==> src/rtl/sdi_pkg.sv <==
// Shared types and constants for the SDI transmitter.
package sdi_pkg;

    typedef enum logic [1:0] {
        IDLE = 2'd0,
        VID  = 2'd1,
        AUD  = 2'd2
    } sdi_tx_state_e;

    // Word sent in a video slot when no pixel data is offered.
    localparam logic [9:0] BLANK_VIDEO = 10'h040;

    function automatic int unsigned max_u(input int unsigned a, input int unsigned b);
        return (a > b) ? a : b;
    endfunction

endpackage

==> src/rtl/sdi_piso.sv <==
// Parallel-in serial-out shifter, LSB first, with registered serial output.
//   clk, rst_n : clock, async active-low reset
//   load       : capture load_word / load_cnt this edge, else shift one bit
//   load_word  : word to serialise (bit 0 goes straight to sdi_out)
//   load_cnt   : bits remaining after the first one
//   sdi_out    : registered serial bit
//   last       : current sdi_out bit is the final bit of its word
module sdi_piso #(
    parameter int unsigned WIDTH = 16,
    parameter int unsigned CNT_W = $clog2(WIDTH)
) (
    input  logic             clk,
    input  logic             rst_n,
    input  logic             load,
    input  logic [WIDTH-1:0] load_word,
    input  logic [CNT_W-1:0] load_cnt,
    output logic             sdi_out,
    output logic             last
);

    logic [WIDTH-1:0] shreg_q, shreg_d;
    logic [CNT_W-1:0] cnt_q, cnt_d;
    logic             sdi_q, sdi_d;

    // Load or shift; every edge produces a new output bit.
    always_comb begin
        shreg_d = shreg_q;
        cnt_d   = cnt_q;
        sdi_d   = sdi_q;
        if (load) begin
            sdi_d   = load_word[0];
            shreg_d = load_word >> 1;
            cnt_d   = load_cnt;
        end else begin
            sdi_d   = shreg_q[0];
            shreg_d = shreg_q >> 1;
            cnt_d   = cnt_q - CNT_W'(1);
        end
    end

    always_ff @(posedge clk or negedge rst_n) begin
        if (!rst_n) begin
            shreg_q <= '0;
            cnt_q   <= '0;
            sdi_q   <= 1'b0;
        end else begin
            shreg_q <= shreg_d;
            cnt_q   <= cnt_d;
            sdi_q   <= sdi_d;
        end
    end

    assign sdi_out = sdi_q;
    assign last    = (cnt_q == '0);

endmodule

==> src/rtl/sdi_tx.sv <==
// SDI serial transmitter: frames of AUDIO_PERIOD video slots plus one audio
// slot, filled with blanking / zeros when a source has nothing to send.
//   video_data/valid/ready : pixel word handshake
//   audio_data/valid/ready : audio sample handshake
//   sdi_out                : registered LSB-first serial stream
//   v_sync                 : first bit of a video slot is on sdi_out
//   a_valid                : first bit of a real audio sample is on sdi_out
module sdi_tx
    import sdi_pkg::*;
#(
    parameter int unsigned VIDEO_WIDTH  = 10,
    parameter int unsigned AUDIO_WIDTH  = 16,
    parameter int unsigned AUDIO_PERIOD = 4
) (
    input  logic                   clk,
    input  logic                   rst_n,
    input  logic [VIDEO_WIDTH-1:0] video_data,
    input  logic                   video_valid,
    output logic                   video_ready,
    input  logic [AUDIO_WIDTH-1:0] audio_data,
    input  logic                   audio_valid,
    output logic                   audio_ready,
    output logic                   sdi_out,
    output logic                   v_sync,
    output logic                   a_valid
);

    localparam int unsigned MAX_W  = max_u(VIDEO_WIDTH, AUDIO_WIDTH);
    localparam int unsigned CNT_W  = $clog2(MAX_W);
    localparam int unsigned SLOT_W = (AUDIO_PERIOD > 1) ? $clog2(AUDIO_PERIOD) : 1;

    sdi_tx_state_e state_q, state_d;
    logic [SLOT_W-1:0] slot_q, slot_d;   // index of the current video slot
    logic v_sync_q, v_sync_d;
    logic a_valid_q, a_valid_d;

    logic             last;
    logic             boundary;
    logic             next_is_audio;
    logic [MAX_W-1:0] load_word;
    logic [CNT_W-1:0] load_cnt;

    // Handshakes depend only on state and counters, never on valid.
    assign boundary      = (state_q == IDLE) || last;
    assign next_is_audio = (state_q == VID) && (slot_q == SLOT_W'(AUDIO_PERIOD - 1));
    assign video_ready   = boundary && !next_is_audio;
    assign audio_ready   = boundary && next_is_audio;

    // Word for the next slot, substituting filler when the source is idle.
    always_comb begin
        load_word = '0;
        load_cnt  = CNT_W'(VIDEO_WIDTH - 1);
        if (next_is_audio) begin
            load_word = audio_valid ? MAX_W'(audio_data) : '0;
            load_cnt  = CNT_W'(AUDIO_WIDTH - 1);
        end else begin
            load_word = video_valid ? MAX_W'(video_data)
                                    : MAX_W'(VIDEO_WIDTH'(BLANK_VIDEO));
        end
    end

    // Slot sequencing and frame markers.
    always_comb begin
        state_d   = state_q;
        slot_d    = slot_q;
        v_sync_d  = 1'b0;
        a_valid_d = 1'b0;
        if (boundary) begin
            if (next_is_audio) begin
                state_d   = AUD;
                slot_d    = '0;
                a_valid_d = audio_valid;
            end else begin
                state_d  = VID;
                v_sync_d = 1'b1;
                slot_d   = (state_q == VID) ? slot_q + SLOT_W'(1) : '0;
            end
        end
    end

    always_ff @(posedge clk or negedge rst_n) begin
        if (!rst_n) begin
            state_q   <= IDLE;
            slot_q    <= '0;
            v_sync_q  <= 1'b0;
            a_valid_q <= 1'b0;
        end else begin
            state_q   <= state_d;
            slot_q    <= slot_d;
            v_sync_q  <= v_sync_d;
            a_valid_q <= a_valid_d;
        end
    end

    sdi_piso #(
        .WIDTH (MAX_W),
        .CNT_W (CNT_W)
    ) u_piso (
        .clk       (clk),
        .rst_n     (rst_n),
        .load      (boundary),
        .load_word (load_word),
        .load_cnt  (load_cnt),
        .sdi_out   (sdi_out),
        .last      (last)
    );

    assign v_sync  = v_sync_q;
    assign a_valid = a_valid_q;

endmodule

==> config.mk <==
export PLATFORM = asap7
export DESIGN_NAME = sdi_tx
export DESIGN_NICKNAME = d
export VERILOG_FILES = /design/src/rtl/sdi_pkg.sv /design/src/rtl/sdi_piso.sv /design/src/rtl/sdi_tx.sv
export SDC_FILE = /design/constraint.sdc
export NUM_CORES = 1
export LEC_CHECK = 0
export BUFFER_PORTS_ARGS = -buffer_cell BUFx2_ASAP7_75t_R
export CAP_MARGIN = 20
export CELL_PAD_IN_SITES_DETAIL_PLACEMENT = 1
export CELL_PAD_IN_SITES_GLOBAL_PLACEMENT = 1
export CORE_UTILIZATION = 35
export CORNER = WC
export CTS_CLUSTER_SIZE = 25
export DETAILED_ROUTE_END_ITERATION = 8
export PLACE_DENSITY = 0.67
export SLEW_MARGIN = 10
export SYNTH_ARGS = -nofsm -noshare
export SYNTH_HDL_FRONTEND = slang
export SYNTH_SLANG_ARGS = --single-unit
==> constraint.sdc <==
# times in ps, capacitances in fF
create_clock -name clk -period 470 [get_ports clk]
set_input_delay 117.5 -clock clk [delete_from_list [all_inputs] [get_ports clk]]
set_output_delay 117.5 -clock clk [all_outputs]
set_load 5 [all_outputs]
==> summary.md, run 1 <==
| Metric | Value |
|---|---|
| Unrepaired setup endpoints after global routing | `true` |
| Hold slack final | `56.4 ps` |
| Worst-margin pin slew | `about 180 ps` |
| Die Area | `slightly above 90 µm²` |
| Vias in the first global route | `about 1,600` |
| Cell count after synthesis | `~140` |
| Static Leak | `285 nW` |
| Via-to-Cell Ratio | `between 5 and 6` |
| Fill cells | `399` |
| Instance area after placement | `approximately 25 µm²` |
| Core Area | `around 55 µm²` |
| Peak supply drop | `around 0.90 mV` |
| Total GRT Usage | `under 10%` |
| Grt M4 use | `under 10%` |
| Setup Viol. Count Final | `0` |
| CTS Buf Count | `3` |
| Slowest cell on crit path | `DFFASRHQNx1` |
| Port Buffers | `34` |
| Syn_area_per_cell | `between 0.15 and 0.2 µm²` |
| M3 usage | `13.3%` |
| I/O Pins | `35` |
| Setup TNS Final | `0 ps` |
| Crit Path Class | `register to primary output` |
| CP max FO | `4` |
| CP Data Required Time | `approximately 350 ps` |
| ANT cells | `0` |
| #FFs+latches synth | `26` |
| Vias | `between 1,000 and 1,500` |
| Placer Congestion | `0.525` |
| Max Cap Violations | `0` |
| Largest net degree at the start of global routing | `27` |
| Die Ht | `between 9 and 10 µm` |
| Post-route DRC | `0` |
| Max Clk Rate | `about 2.2 GHz` |
| Fin crit period | `between 400 and 500 ps` |
| Top Usage Layer GRT | `M3` |
| Outcome | `finished clean` |
| Nets | `between 200 and 250` |
| Grt total ovfl | `0` |
| Share of post-route cells with drive strength above 1 | `39.1%` |
| Relative slew slack | `a little over two fifths` |
| Grt M2 use | `between 10% and 20%` |
| Cell class contributing the biggest share of worst-path delay | `flip-flops` |
| Avg WL per Cell | `between 1.5 and 2 µm` |
| Root Driver | `BUFx2` |
| Final period util | `a little over nine tenths` |
| Warnings, synthesis | `1` |
| Worst stage delay on the critical path | `~110 ps` |
| CTS sink count | `26` |
| First-pass GRT wire length | `715 µm` |
| Clock Skews | `about 8.7 ps` |
| Final Cell Area | `about 26 µm²` |
| Reg clk slew, reported paths | `approximately 70 ps` |
| Clk Latency, worst-skew pair | `75 ps` |
| TritonRoute pass-1 iters | `2` |
| CP arrival | `approximately 340 ps` |
| Clock tree buffer depth | `2` |
| CP bufs+invs | `2` |
| Initial Utilization | `between 30% and 40%` |
| Pwr Total | `0.0689 mW` |
| R2R Path Start | `state_q[1]` |
| Synth-to-Final Area Change | `28.1%` |
| Synth area leader | `DFFASRHQNx1` |
| Synth top area share | `48.4%` |
| Post-Syn Area | `slightly above 20 µm²` |
| Sequential area share after synthesis | `48.4%` |
| H-tree depth | `1` |
| Power Dens Cells | `2640 mW/mm²` |
| Crit-path cells | `INVx1, AND4x2, NOR2x1, BUFx3` |
| Detailed Route WL | `between 400 and 500 µm` |
| ANT nets after route | `0` |
| Largest cells by area after synthesis | `DFFASRHQNx1 48%, NAND2x1 8.2%, AOI21x1 6.3%` |
| Critical Path Source | `slot_q[0]` |
| Hold Crit Class | `primary input to register` |
| Netlist cell types | `25` |
| Fin. Hold Viols | `0` |
| DR iter-0 viols | `65` |
| CP endpoint kind | `primary output` |
| HPWL Detailed | `~310 µm` |
| Die X | `9.63 µm` |
| Worst Hold Launch | `audio_data[15]` |
| Crit path launch type | `register` |
| Fin. max-slew vios | `0` |
| Cell Rows | `27` |
| CTS tree | `built` |
| Number of buffers inserted by hold repair at cts | `0` |
[worst paths after layout]
| path | to | slack, ps | cells past startpoint |
|---|---|---|---|
| worst max-delay path | video_ready | 11 | 4 |
| worst min-delay path | u_piso.shreg_q[14] | 56 | 2 |
| worst max register to register | u_piso.shreg_q[6] | 77 | 5 |
| worst min register to register | u_piso.shreg_q[7] | 65 | 1 |
| max in group asynchronous | u_piso.cnt_q[2] | 361 | 1 |
| min in group asynchronous | u_piso.shreg_q[5] | 59 | 1 |
[timing repair]
action | 4_1_cts | 5_1_grt
resized for setup | 3 | 5
setup buffers | 8 | 1
endpoints found under the setup margin | 2 | 2
[cell usage after synthesis (all sizes together)]
master / instances
OAI21: 2
AOI211: 1
OR4: 9
INV: 13
AO21: 8
AO22: 5
OAI22: 1
AOI21: 11
AND4: 2
OR2: 1
BUF: 11
OA21: 3
NAND2: 19
NOR2: 3
AND3: 5
DFFASRHQN: 26
TIEHI: 1
OA211: 9
AND2: 4
XNOR2: 1
[report_power, final]
group	switching [mW]	leakage, nW	internal [mW]
registers	0.000370	54.6	0.0332
logic	0.00515	225	0.00375
clock network	0.0153	6.13	0.0108
[layout make-up]
type                            instances  area, µm²  share of cell area, %
Tap cell                               54       1.57                   6.04
Clock buffer                            4      0.394                   1.51
Timing Repair Buffer                   49       3.67                   14.1
Sequential cell                        26       9.86                   37.8
Multi-Input combinational cell         84       8.86                   34.0
Tie cell                               26       1.14                   4.36
Inverter                               13      0.569                   2.18
[state kept, by name, indices dropped and copies added (netlist names)]
name            cells
u_piso.sdi_out      1
slot_q              2
a_valid             1
u_piso.cnt_q        4
state_q             2
u_piso.shreg_q     15
v_sync              1
[layer usage]
metal / share of wire [%] / vias to the layer above / wire (µm)
M6: 0 / 0 / 0
M1: - / 570 / -
M2: 37 / 841 / 159
M5: 4.7 / 0 / 20
M3: 51 / 65 / 217
M7: 0 / - / 0
M4: 6.6 / 18 / 28
[cells by family after synthesis]
group | share of synthesized area [%]
AO/OA/AOI/OAI | 22.8
XOR/XNOR | 0.788
AND/OR/NAND/NOR | 19.6
buffers and inverters | 8.24
other | 0.215
flip-flops | 48.4
[placed cells by master, fill, tap and decap left out]
cell         count
AND2x2           2
AND2x4           2
AND3x1           5
AND4x2           2
AO21x1           7
AO21x2           1
AO22x2           5
AOI211x1         1
AOI21x1         11
BUFx2           49
BUFx3            2
BUFx6f           1
BUFx8            1
DFFASRHQNx1     26
INVx1           13
NAND2x1         19
NOR2x1           3
OA211x2          9
OA21x2           3
OAI21x1          2
OAI22x1          1
OR2x2            1
OR4x1            9
TIEHIx1         26
XNOR2x2          1
[metrics by stage]
step,util [%],setup WS (ps),std cells
6_report,47.3,10.6,256
3_5_place_dp,45.1,64.3,243
2_1_floorplan,-,39.9,160
5_1_grt,47.3,-6.95,256
3_3_place_gp,45.1,71.1,243
4_1_cts,46.9,2.95,255
Power figures use the tool's default switching activity.
==> inputs of run 2 (changes only) <==
--- a/config.mk
+++ b/config.mk
@@ -6,15 +6,18 @@
 export NUM_CORES = 1
 export LEC_CHECK = 0
 export BUFFER_PORTS_ARGS = -buffer_cell BUFx2_ASAP7_75t_R
-export CAP_MARGIN = 20
+export CAP_MARGIN = 15
 export CELL_PAD_IN_SITES_DETAIL_PLACEMENT = 1
 export CELL_PAD_IN_SITES_GLOBAL_PLACEMENT = 1
 export CORE_UTILIZATION = 35
 export CORNER = WC
+export CTS_BUF_LIST = BUFx4_ASAP7_75t_R BUFx8_ASAP7_75t_R BUFx16f_ASAP7_75t_R
 export CTS_CLUSTER_SIZE = 25
 export DETAILED_ROUTE_END_ITERATION = 8
-export PLACE_DENSITY = 0.67
+export PLACE_DENSITY = 0.66
 export SLEW_MARGIN = 10
 export SYNTH_ARGS = -nofsm -noshare
 export SYNTH_HDL_FRONTEND = slang
+export SYNTH_HIERARCHICAL = 1
+export SYNTH_MINIMUM_KEEP_SIZE = 0
 export SYNTH_SLANG_ARGS = --single-unit
==> summary.md, run 2 <==
| Metric | Value |
|---|---|
| #FFs+latches synth | `26` |
| Post-Syn Area | `about 22 µm²` |
| H-tree depth | `1` |
| HPWL Detailed | `around 340 µm` |
| Placer Congestion | `~0.57` |
| Largest family of logic cells by synthesized area | `simple AND/OR/NAND/NOR gates` |
| Fin crit period | `468 ps` |
| Adder-cell area share of the yosys netlist | `0%` |
| CP bufs+invs | `1` |
| Critical Path Source | `u_piso/cnt_q[2]` |
| Crit path launch type | `register` |
| Main flop type after synthesis | `DFFASRHQNx1` |
| TritonRoute pass-1 iters | `2` |
| Largest cells by area after synthesis | `DFFASRHQNx1 46%, AND2x2 7.7%, OA21x2 7.1%` |
| Xor-xnor portion of the synthesized cell area | `2.37%` |
| DR iter-0 viols | `20` |
| Nets | `250` |
| Setup TNS Final | `0 ps` |
| Biggest register | `u_piso/shreg_q` |
| Clk Latency, worst-skew pair | `between 70 and 80 ps` |
| Initial Utilization | `between 30% and 40%` |
| Fin. max-slew vios | `0` |
| Synth-to-Final Area Change | `27.7%` |
| Commonest non-fill, non-tap cells in the layout | `48 x BUFx2, 28 x TIEHIx1, 26 x DFFASRHQNx1` |
| Share of post-route cells with drive strength above 1 | `about half` |
| R2R Path Start | `u_piso/cnt_q[2]` |
| Netlist cell types | `24` |
| Vias | `around 1,600` |
| Root Driver | `BUFx4` |
| Largest regs | `u_piso/shreg_q: 15 flops, u_piso/cnt_q: 4 flops` |
| Power Dens Cells | `about 9600 mW/mm²` |
| CTS sink count | `26` |
| Peak supply drop | `approximately 1.8 mV` |
| Detailed Route WL | `between 400 and 500 µm` |
| Die Area | `about 97 µm²` |
| Avg WL per Cell | `roughly 1.7 µm` |
| Syn_area_per_cell | `0.146 µm²` |
| Post-Place Setup Slack | `between 20 and 25 ps` |
| Hold Crit Class | `primary input to async pin` |
| CP Data Required Time | `~350 ps` |
| Outcome | `finished clean` |
| Cell class contributing the biggest share of worst-path delay | `simple AND/OR/NAND/NOR gates` |
| Most frequent cell after synthesis | `DFFASRHQNx1` |
| Crit Path Class | `register to primary output` |
| Clock Skews | `just under 4 ps` |
| Cell Rows | `28` |
| Core Area | `58.8 µm²` |
| Worst stage delay on the critical path | `a little under 100 ps` |
| Die Ht | `slightly below 10 µm` |
| Cell count after synthesis | `between 100 and 150` |
| Simple-gate portion of the synthesized area | `around 26%` |
| Slowest cell on crit path | `DFFASRHQNx1` |
| Area of the multi-input gates | `a little under 10 µm²` |
| I/O Pins | `35` |
| Grt total ovfl | `0` |
| ANT nets after route | `0` |
| Leading cell type in the layout, fill and taps excluded | `BUFx2` |
| Setup WS post-layout | `1.64 ps` |
| Reg clk slew, reported paths | `39 ps` |
| Clock tree buffer depth | `2` |
| Post-synth top cells | `26 x DFFASRHQNx1, 19 x AND2x2, 17 x NAND2x1` |
| Vias in the first global route | `around 1,600` |
| First-pass GRT wire length | `between 700 and 800 µm` |
| R2r setup slk | `68 ps` |
| Final period util | `between 90 and 100%` |
| Warnings, synthesis | `33` |
| CTS Buf Count | `3` |
| Relative slew slack | `42.8%` |
| CTS tree | `built` |
| Fin. Hold Viols | `0` |
| Async SR Flop Fraction | `100%` |
| Synth top area share | `45.8%` |
| Largest register FFs | `15` |
| Sequential area share after synthesis | `45.8%` |
| Via-to-Cell Ratio | `roughly 5.9` |
| Fill cells | `approximately 420` |
| Static Leak | `about 280 nW` |
| Max Cap Violations | `0` |
| Worst-margin pin slew | `about 180 ps` |
| Compound-gate portion of the synthesized area | `16.9%` |
| Die X | `9.84 µm` |
| Port Buffers | `34` |
| ANT cells | `0` |
| Reg2Reg Capture Point | `u_piso/shreg_q[12]` |
| Max Clk Rate | `~2.1 GHz` |
| CP max FO | `2` |
| Total GRT Usage | `around 6.1%` |
| Worst r2r path cells | `7` |
| Synth area leader | `DFFASRHQNx1` |
| CP endpoint kind | `primary output` |
| CP arrival | `351 ps` |
| Setup Viol. Count Final | `0` |
| Post-route DRC | `0` |
| Crit-path cells | `AND3x2, AND2x4, AO21x1, AND2x2, BUFx6f` |
| Largest net degree at the start of global routing | `35` |
| FF+latch area | `between 9 and 10 µm²` |
| Unrepaired setup endpoints after global routing | `true` |
[run 2: changes by cell type after synthesis, moves of 3 or more]
cell     change
OA21x2      +12
AO21x2       +8
AND5x1      +10
AND3x2       +7
OR4x1        -9
BUFx3        -3
AO22x2       -4
INVx1        -5
AND2x2      +16
AOI21x1     -11
OA211x2      -9
[run 2: per-layer routing]
metal	wire length, µm	global-route usage (%)	vias up
M5	18	2.17	0
M3	234	12.6	83
M1	-	-	612
M4	33	2.04	23
M2	177	12.9	897
M6	0	0	0
M7	0	0	-
[run 2: final cells by class]
type | instances | area share, %
Sequential cell | 26 | 35.9
Multi-Input combinational cell | 98 | 35.9
Timing Repair Buffer | 52 | 14.4
Tap cell | 56 | 5.95
Tie cell | 28 | 4.46
Inverter | 11 | 2.23
Clock buffer | 3 | 1.12
[run 2: report_power, final]
part           internal, mW  total, mW  switching (mW)
clock network       0.00911     0.0235          0.0144
registers            0.0832     0.0940          0.0107
logic                0.0767      0.146          0.0693
[run 2: stage by stage]
stage          utilization, %  hold slack, ps  area (µm²)  power (mW)  instances
6_report                 46.7            60.2        27.5       0.264        274
4_1_cts                  46.4            64.4        27.3       0.264        273
3_5_place_dp             44.0            93.1        25.9       0.228        258
3_3_place_gp             44.0            92.2        25.9       0.225        258
2_1_floorplan               -            89.3        22.6       0.223        173
5_1_grt                  46.7            65.0        27.5       0.275        274
[run 2: how the worst max path moves through the flow]
stage,slack (ps),cells after the start,endpoint
6_report,2,5,video_ready
5_1_grt,-9,5,video_ready
4_1_cts,-0.9,5,video_ready
3_5_place_dp,24,7,u_piso/shreg_q[7]
3_3_place_gp,33,7,u_piso/shreg_q[4]
2_1_floorplan,28,5,video_ready
[run 2: timing repair]
action	4_1_cts	5_1_grt
setup buffers	12	1
endpoints found under the setup margin	2	2
resized for setup	8	2
hold buffers	0	0
pin swaps	2	1
[run 2: cells by family after synthesis]
group	count (synthesis)
other cells	2
buf+inv	21
flops	26
compound gates	36
simple gates	59
xor+xnor	3
==> inputs of run 3 (changes only) <==
--- a/config.mk
+++ b/config.mk
@@ -5,10 +5,12 @@
 export SDC_FILE = /design/constraint.sdc
 export NUM_CORES = 1
 export LEC_CHECK = 0
+export ABC_AREA = 1
 export BUFFER_PORTS_ARGS = -buffer_cell BUFx2_ASAP7_75t_R
 export CAP_MARGIN = 15
 export CELL_PAD_IN_SITES_DETAIL_PLACEMENT = 1
 export CELL_PAD_IN_SITES_GLOBAL_PLACEMENT = 1
+export CORE_MARGIN = 1
 export CORE_UTILIZATION = 35
 export CORNER = WC
 export CTS_BUF_LIST = BUFx4_ASAP7_75t_R BUFx8_ASAP7_75t_R BUFx16f_ASAP7_75t_R
==> summary.md, run 3 <==
| Metric | Value |
|---|---|
| Most frequent cell after synthesis | `DFFASRHQNx1` |
| Avg WL per Cell | `between 1 and 1.5 µm` |
| Fin. max-slew vios | `0` |
| Leading cell type in the layout, fill and taps excluded | `BUFx2` |
| Outcome | `finished, violations left` |
| M3 WL post-DR | `just over 200 µm` |
| H-tree depth | `1` |
| Max Cap Violations | `0` |
| Fin. Hold Viols | `0` |
| Synth area leader | `DFFASRHQNx1` |
| Clock tree buffer depth | `2` |
| Hold Crit Class | `primary input to async pin` |
| Detailed Route WL | `420 µm` |
| Port Buffers | `34` |
| ANT nets after route | `0` |
| CTS tree | `built` |
| Cell count after synthesis | `between 150 and 200` |
| Post-Syn Area | `23.5 µm²` |
| Share of post-route cells with drive strength above 1 | `roughly two fifths` |
| Reg2Reg Capture Point | `u_piso/cnt_q[2]` |
| CP bufs+invs | `2` |
| Initial Utilization | `35.5%` |
| Largest net degree at the start of global routing | `38` |
| HPWL Detailed | `roughly 300 µm` |
| CP endpoint kind | `primary output` |
| Fin crit period | `506 ps` |
| Sequential area share after synthesis | `a little over two fifths` |
| Clock Skews | `just over 4 ps` |
| Die Ht | `10.2 µm` |
| CP Depth | `7` |
| Worst r2r path cells | `11` |
| CP max FO | `3` |
| Peak supply drop | `about 2.6 mV` |
| CP arrival | `between 300 and 400 ps` |
| Power Dens Cells | `slightly above 9000 mW/mm²` |
| First-pass GRT wire length | `between 700 and 800 µm` |
| Largest cells by area after synthesis | `DFFASRHQNx1 42%, OAI21x1 12%, NAND2x1 6.7%` |
| Nets | `266` |
| CTS sink count | `26` |
| Static Leak | `around 290 nW` |
| Syn_area_per_cell | `between 0.1 and 0.15 µm²` |
| Fill cells | `about 460` |
| Commonest non-fill, non-tap cells in the layout | `47 x BUFx2, 28 x TIEHIx1, 26 x DFFASRHQNx1` |
| I/O Pins | `35` |
| Async SR Flop Fraction | `between 90% and 100%` |
| Cell Rows | `30` |
| CP Data Required Time | `between 300 and 400 ps` |
| Post-route DRC | `0` |
| Unrepaired setup endpoints after global routing | `true` |
| CTS Buf Count | `3` |
| Failing checks | `setup timing` |
| Max Clk Rate | `just under 2 GHz` |
| Grt total ovfl | `0` |
| Final Cell Area | `29.6 µm²` |
| TritonRoute pass-1 iters | `2` |
| Vias in the first global route | `between 1,500 and 2,000` |
| Warnings, synthesis | `33` |
| Post-Place Setup Slack | `10.3 ps` |
| Slowest cell on crit path | `DFFASRHQNx1` |
| #FFs+latches synth | `26` |
| Setup Viol. Count Final | `2` |
| Wl on M2 | `around 170 µm` |
| Die X | `about 10 µm` |
| Clk Latency, worst-skew pair | `~79 ps` |
| Setup WS post-layout | `-35.6 ps` |
| Post-synth top cells | `26 x DFFASRHQNx1, 25 x OAI21x1, 18 x NAND2x1, 18 x NOR2x1, 14 x AND2x2` |
| Crit path launch type | `register` |
| Critical Path Source | `u_piso/cnt_q[0]` |
| Largest register FFs | `15` |
| Crit-path cells | `NAND2x2, NOR2x2, AND2x4, AOI21x1, INVx2, AND2x4, BUFx6f` |
| Root Driver | `BUFx4` |
| Total GRT Usage | `under 10%` |
| Synth top area share | `a little over two fifths` |
| DR iter-0 viols | `16` |
| Reg clk slew, reported paths | `just over 40 ps` |
| R2r setup slk | `18 ps` |
| Main flop type after synthesis | `DFFASRHQNx1` |
| Biggest register | `u_piso/shreg_q` |
| Worst stage delay on the critical path | `118 ps` |
| Vias | `1,601` |
| M4 WL post-DR | `between 20 and 25 µm` |
| Worst-margin pin slew | `179 ps` |
| ANT cells | `0` |
| Die Area | `between 100 and 150 µm²` |
| Synth-to-Final Area Change | `25.9%` |
| Instance area after placement | `between 20 and 30 µm²` |
| R2R Path Start | `u_piso/cnt_q[0]` |
| Via-to-Cell Ratio | `~5.4` |
| Cell class contributing the biggest share of worst-path delay | `simple AND/OR/NAND/NOR gates` |
| Largest regs | `u_piso/shreg_q: 15 flops, u_piso/cnt_q: 4 flops` |
| Cell mode on critical path | `AND2x4` |
| Relative slew slack | `approximately 44%` |
| Crit Path Class | `register to primary output` |
| Netlist cell types | `22` |
| Core Area | `66.0 µm²` |
| Final period util | `108%` |
| Setup TNS Final | `-67.3 ps` |
| Placer Congestion | `0.499` |
| Setup crit end | `video_ready` |
==> run 3: cell types whose count changed in the layout (fill, tap and decap cells not counted), moves of 6 or more <==
cell / delta
OAI21x1: +25
OA21x2: -15
AND5x1: -10
AND3x2: -8
NOR2x1: +15
AND4x1: +6
==> run 3: area by class of cell <==
cell class | instances | area [µm²] | area share (%)
Multi-Input combinational cell | 112 | 11.6 | 39.2
Clock buffer | 4 | 0.481 | 1.63
Sequential cell | 26 | 9.86 | 33.3
Timing Repair Buffer | 50 | 3.86 | 13.1
Inverter | 15 | 0.787 | 2.66
Tie cell | 28 | 1.22 | 4.14
Tap cell | 60 | 1.75 | 5.92
==> run 3: per-stage QoR <==
stage / power (mW) / hold slack (ps) / utilization, % / std cells
finish: 0.275 / 60.5 / 44.7 / 295
global route: 0.288 / 65.9 / 44.7 / 295
CTS: 0.271 / 63.3 / 44.3 / 292
detailed placement: 0.229 / 99.1 / 42.4 / 281
global placement: 0.227 / 97.5 / 42.4 / 281
floorplan: 0.226 / 89.3 / - / 189
==> run 3: worst min-delay path by stage <==
stage                 startpoint                 to  slack [ps]  depth (start not counted)
2_1_floorplan              rst_n            a_valid          89                          0
3_3_place_gp   u_piso/shreg_q[1]  u_piso/shreg_q[0]          97                          2
3_5_place_dp   u_piso/shreg_q[3]  u_piso/shreg_q[2]          99                          2
4_1_cts                    rst_n     u_piso/sdi_out          63                          1
5_1_grt                    rst_n  u_piso/shreg_q[2]          66                          1
6_report                   rst_n  u_piso/shreg_q[2]          61                          1
==> run 3: power by group <==
group,internal [mW],switching [mW],leakage (nW)
Clock,0.0147,0.0155,8.25
Sequential,0.0681,0.0117,54.6
Combinational,0.0677,0.0972,224
Total,0.150,0.124,286
==> run 3: kinds of logic (layout without fill, tap and decap cells) <==
group / after synthesis / after routing / synth area share, %
other: 2 / 28 / 0.373
flip-flops: 26 / 26 / 42.0
AO/OA/AOI/OAI: 47 / 47 / 21.9
buffers and inverters: 23 / 69 / 9.01
XOR/XNOR: 1 / 1 / 0.683
AND/OR/NAND/NOR: 64 / 64 / 26.0
==> run 3: what timing repair did <==
| action | CTS | global route |
|---|---|---|
| hold buffers | 0 | 0 |
| setup endpoints to repair | 2 | 4 |
| gates resized for setup | 10 | 3 |
| pin swaps | 1 | 1 |
| setup buffers | 7 | 3 |
| gates cloned | 0 | 0 |
==> run 3: layer usage <==
metal  share of wire [%]  track usage [%]
M2                    40             12.0
M3                    49             11.0
M4                   5.7             1.65
M5                   4.3             2.43
M6                     0                0
M7                     0                0
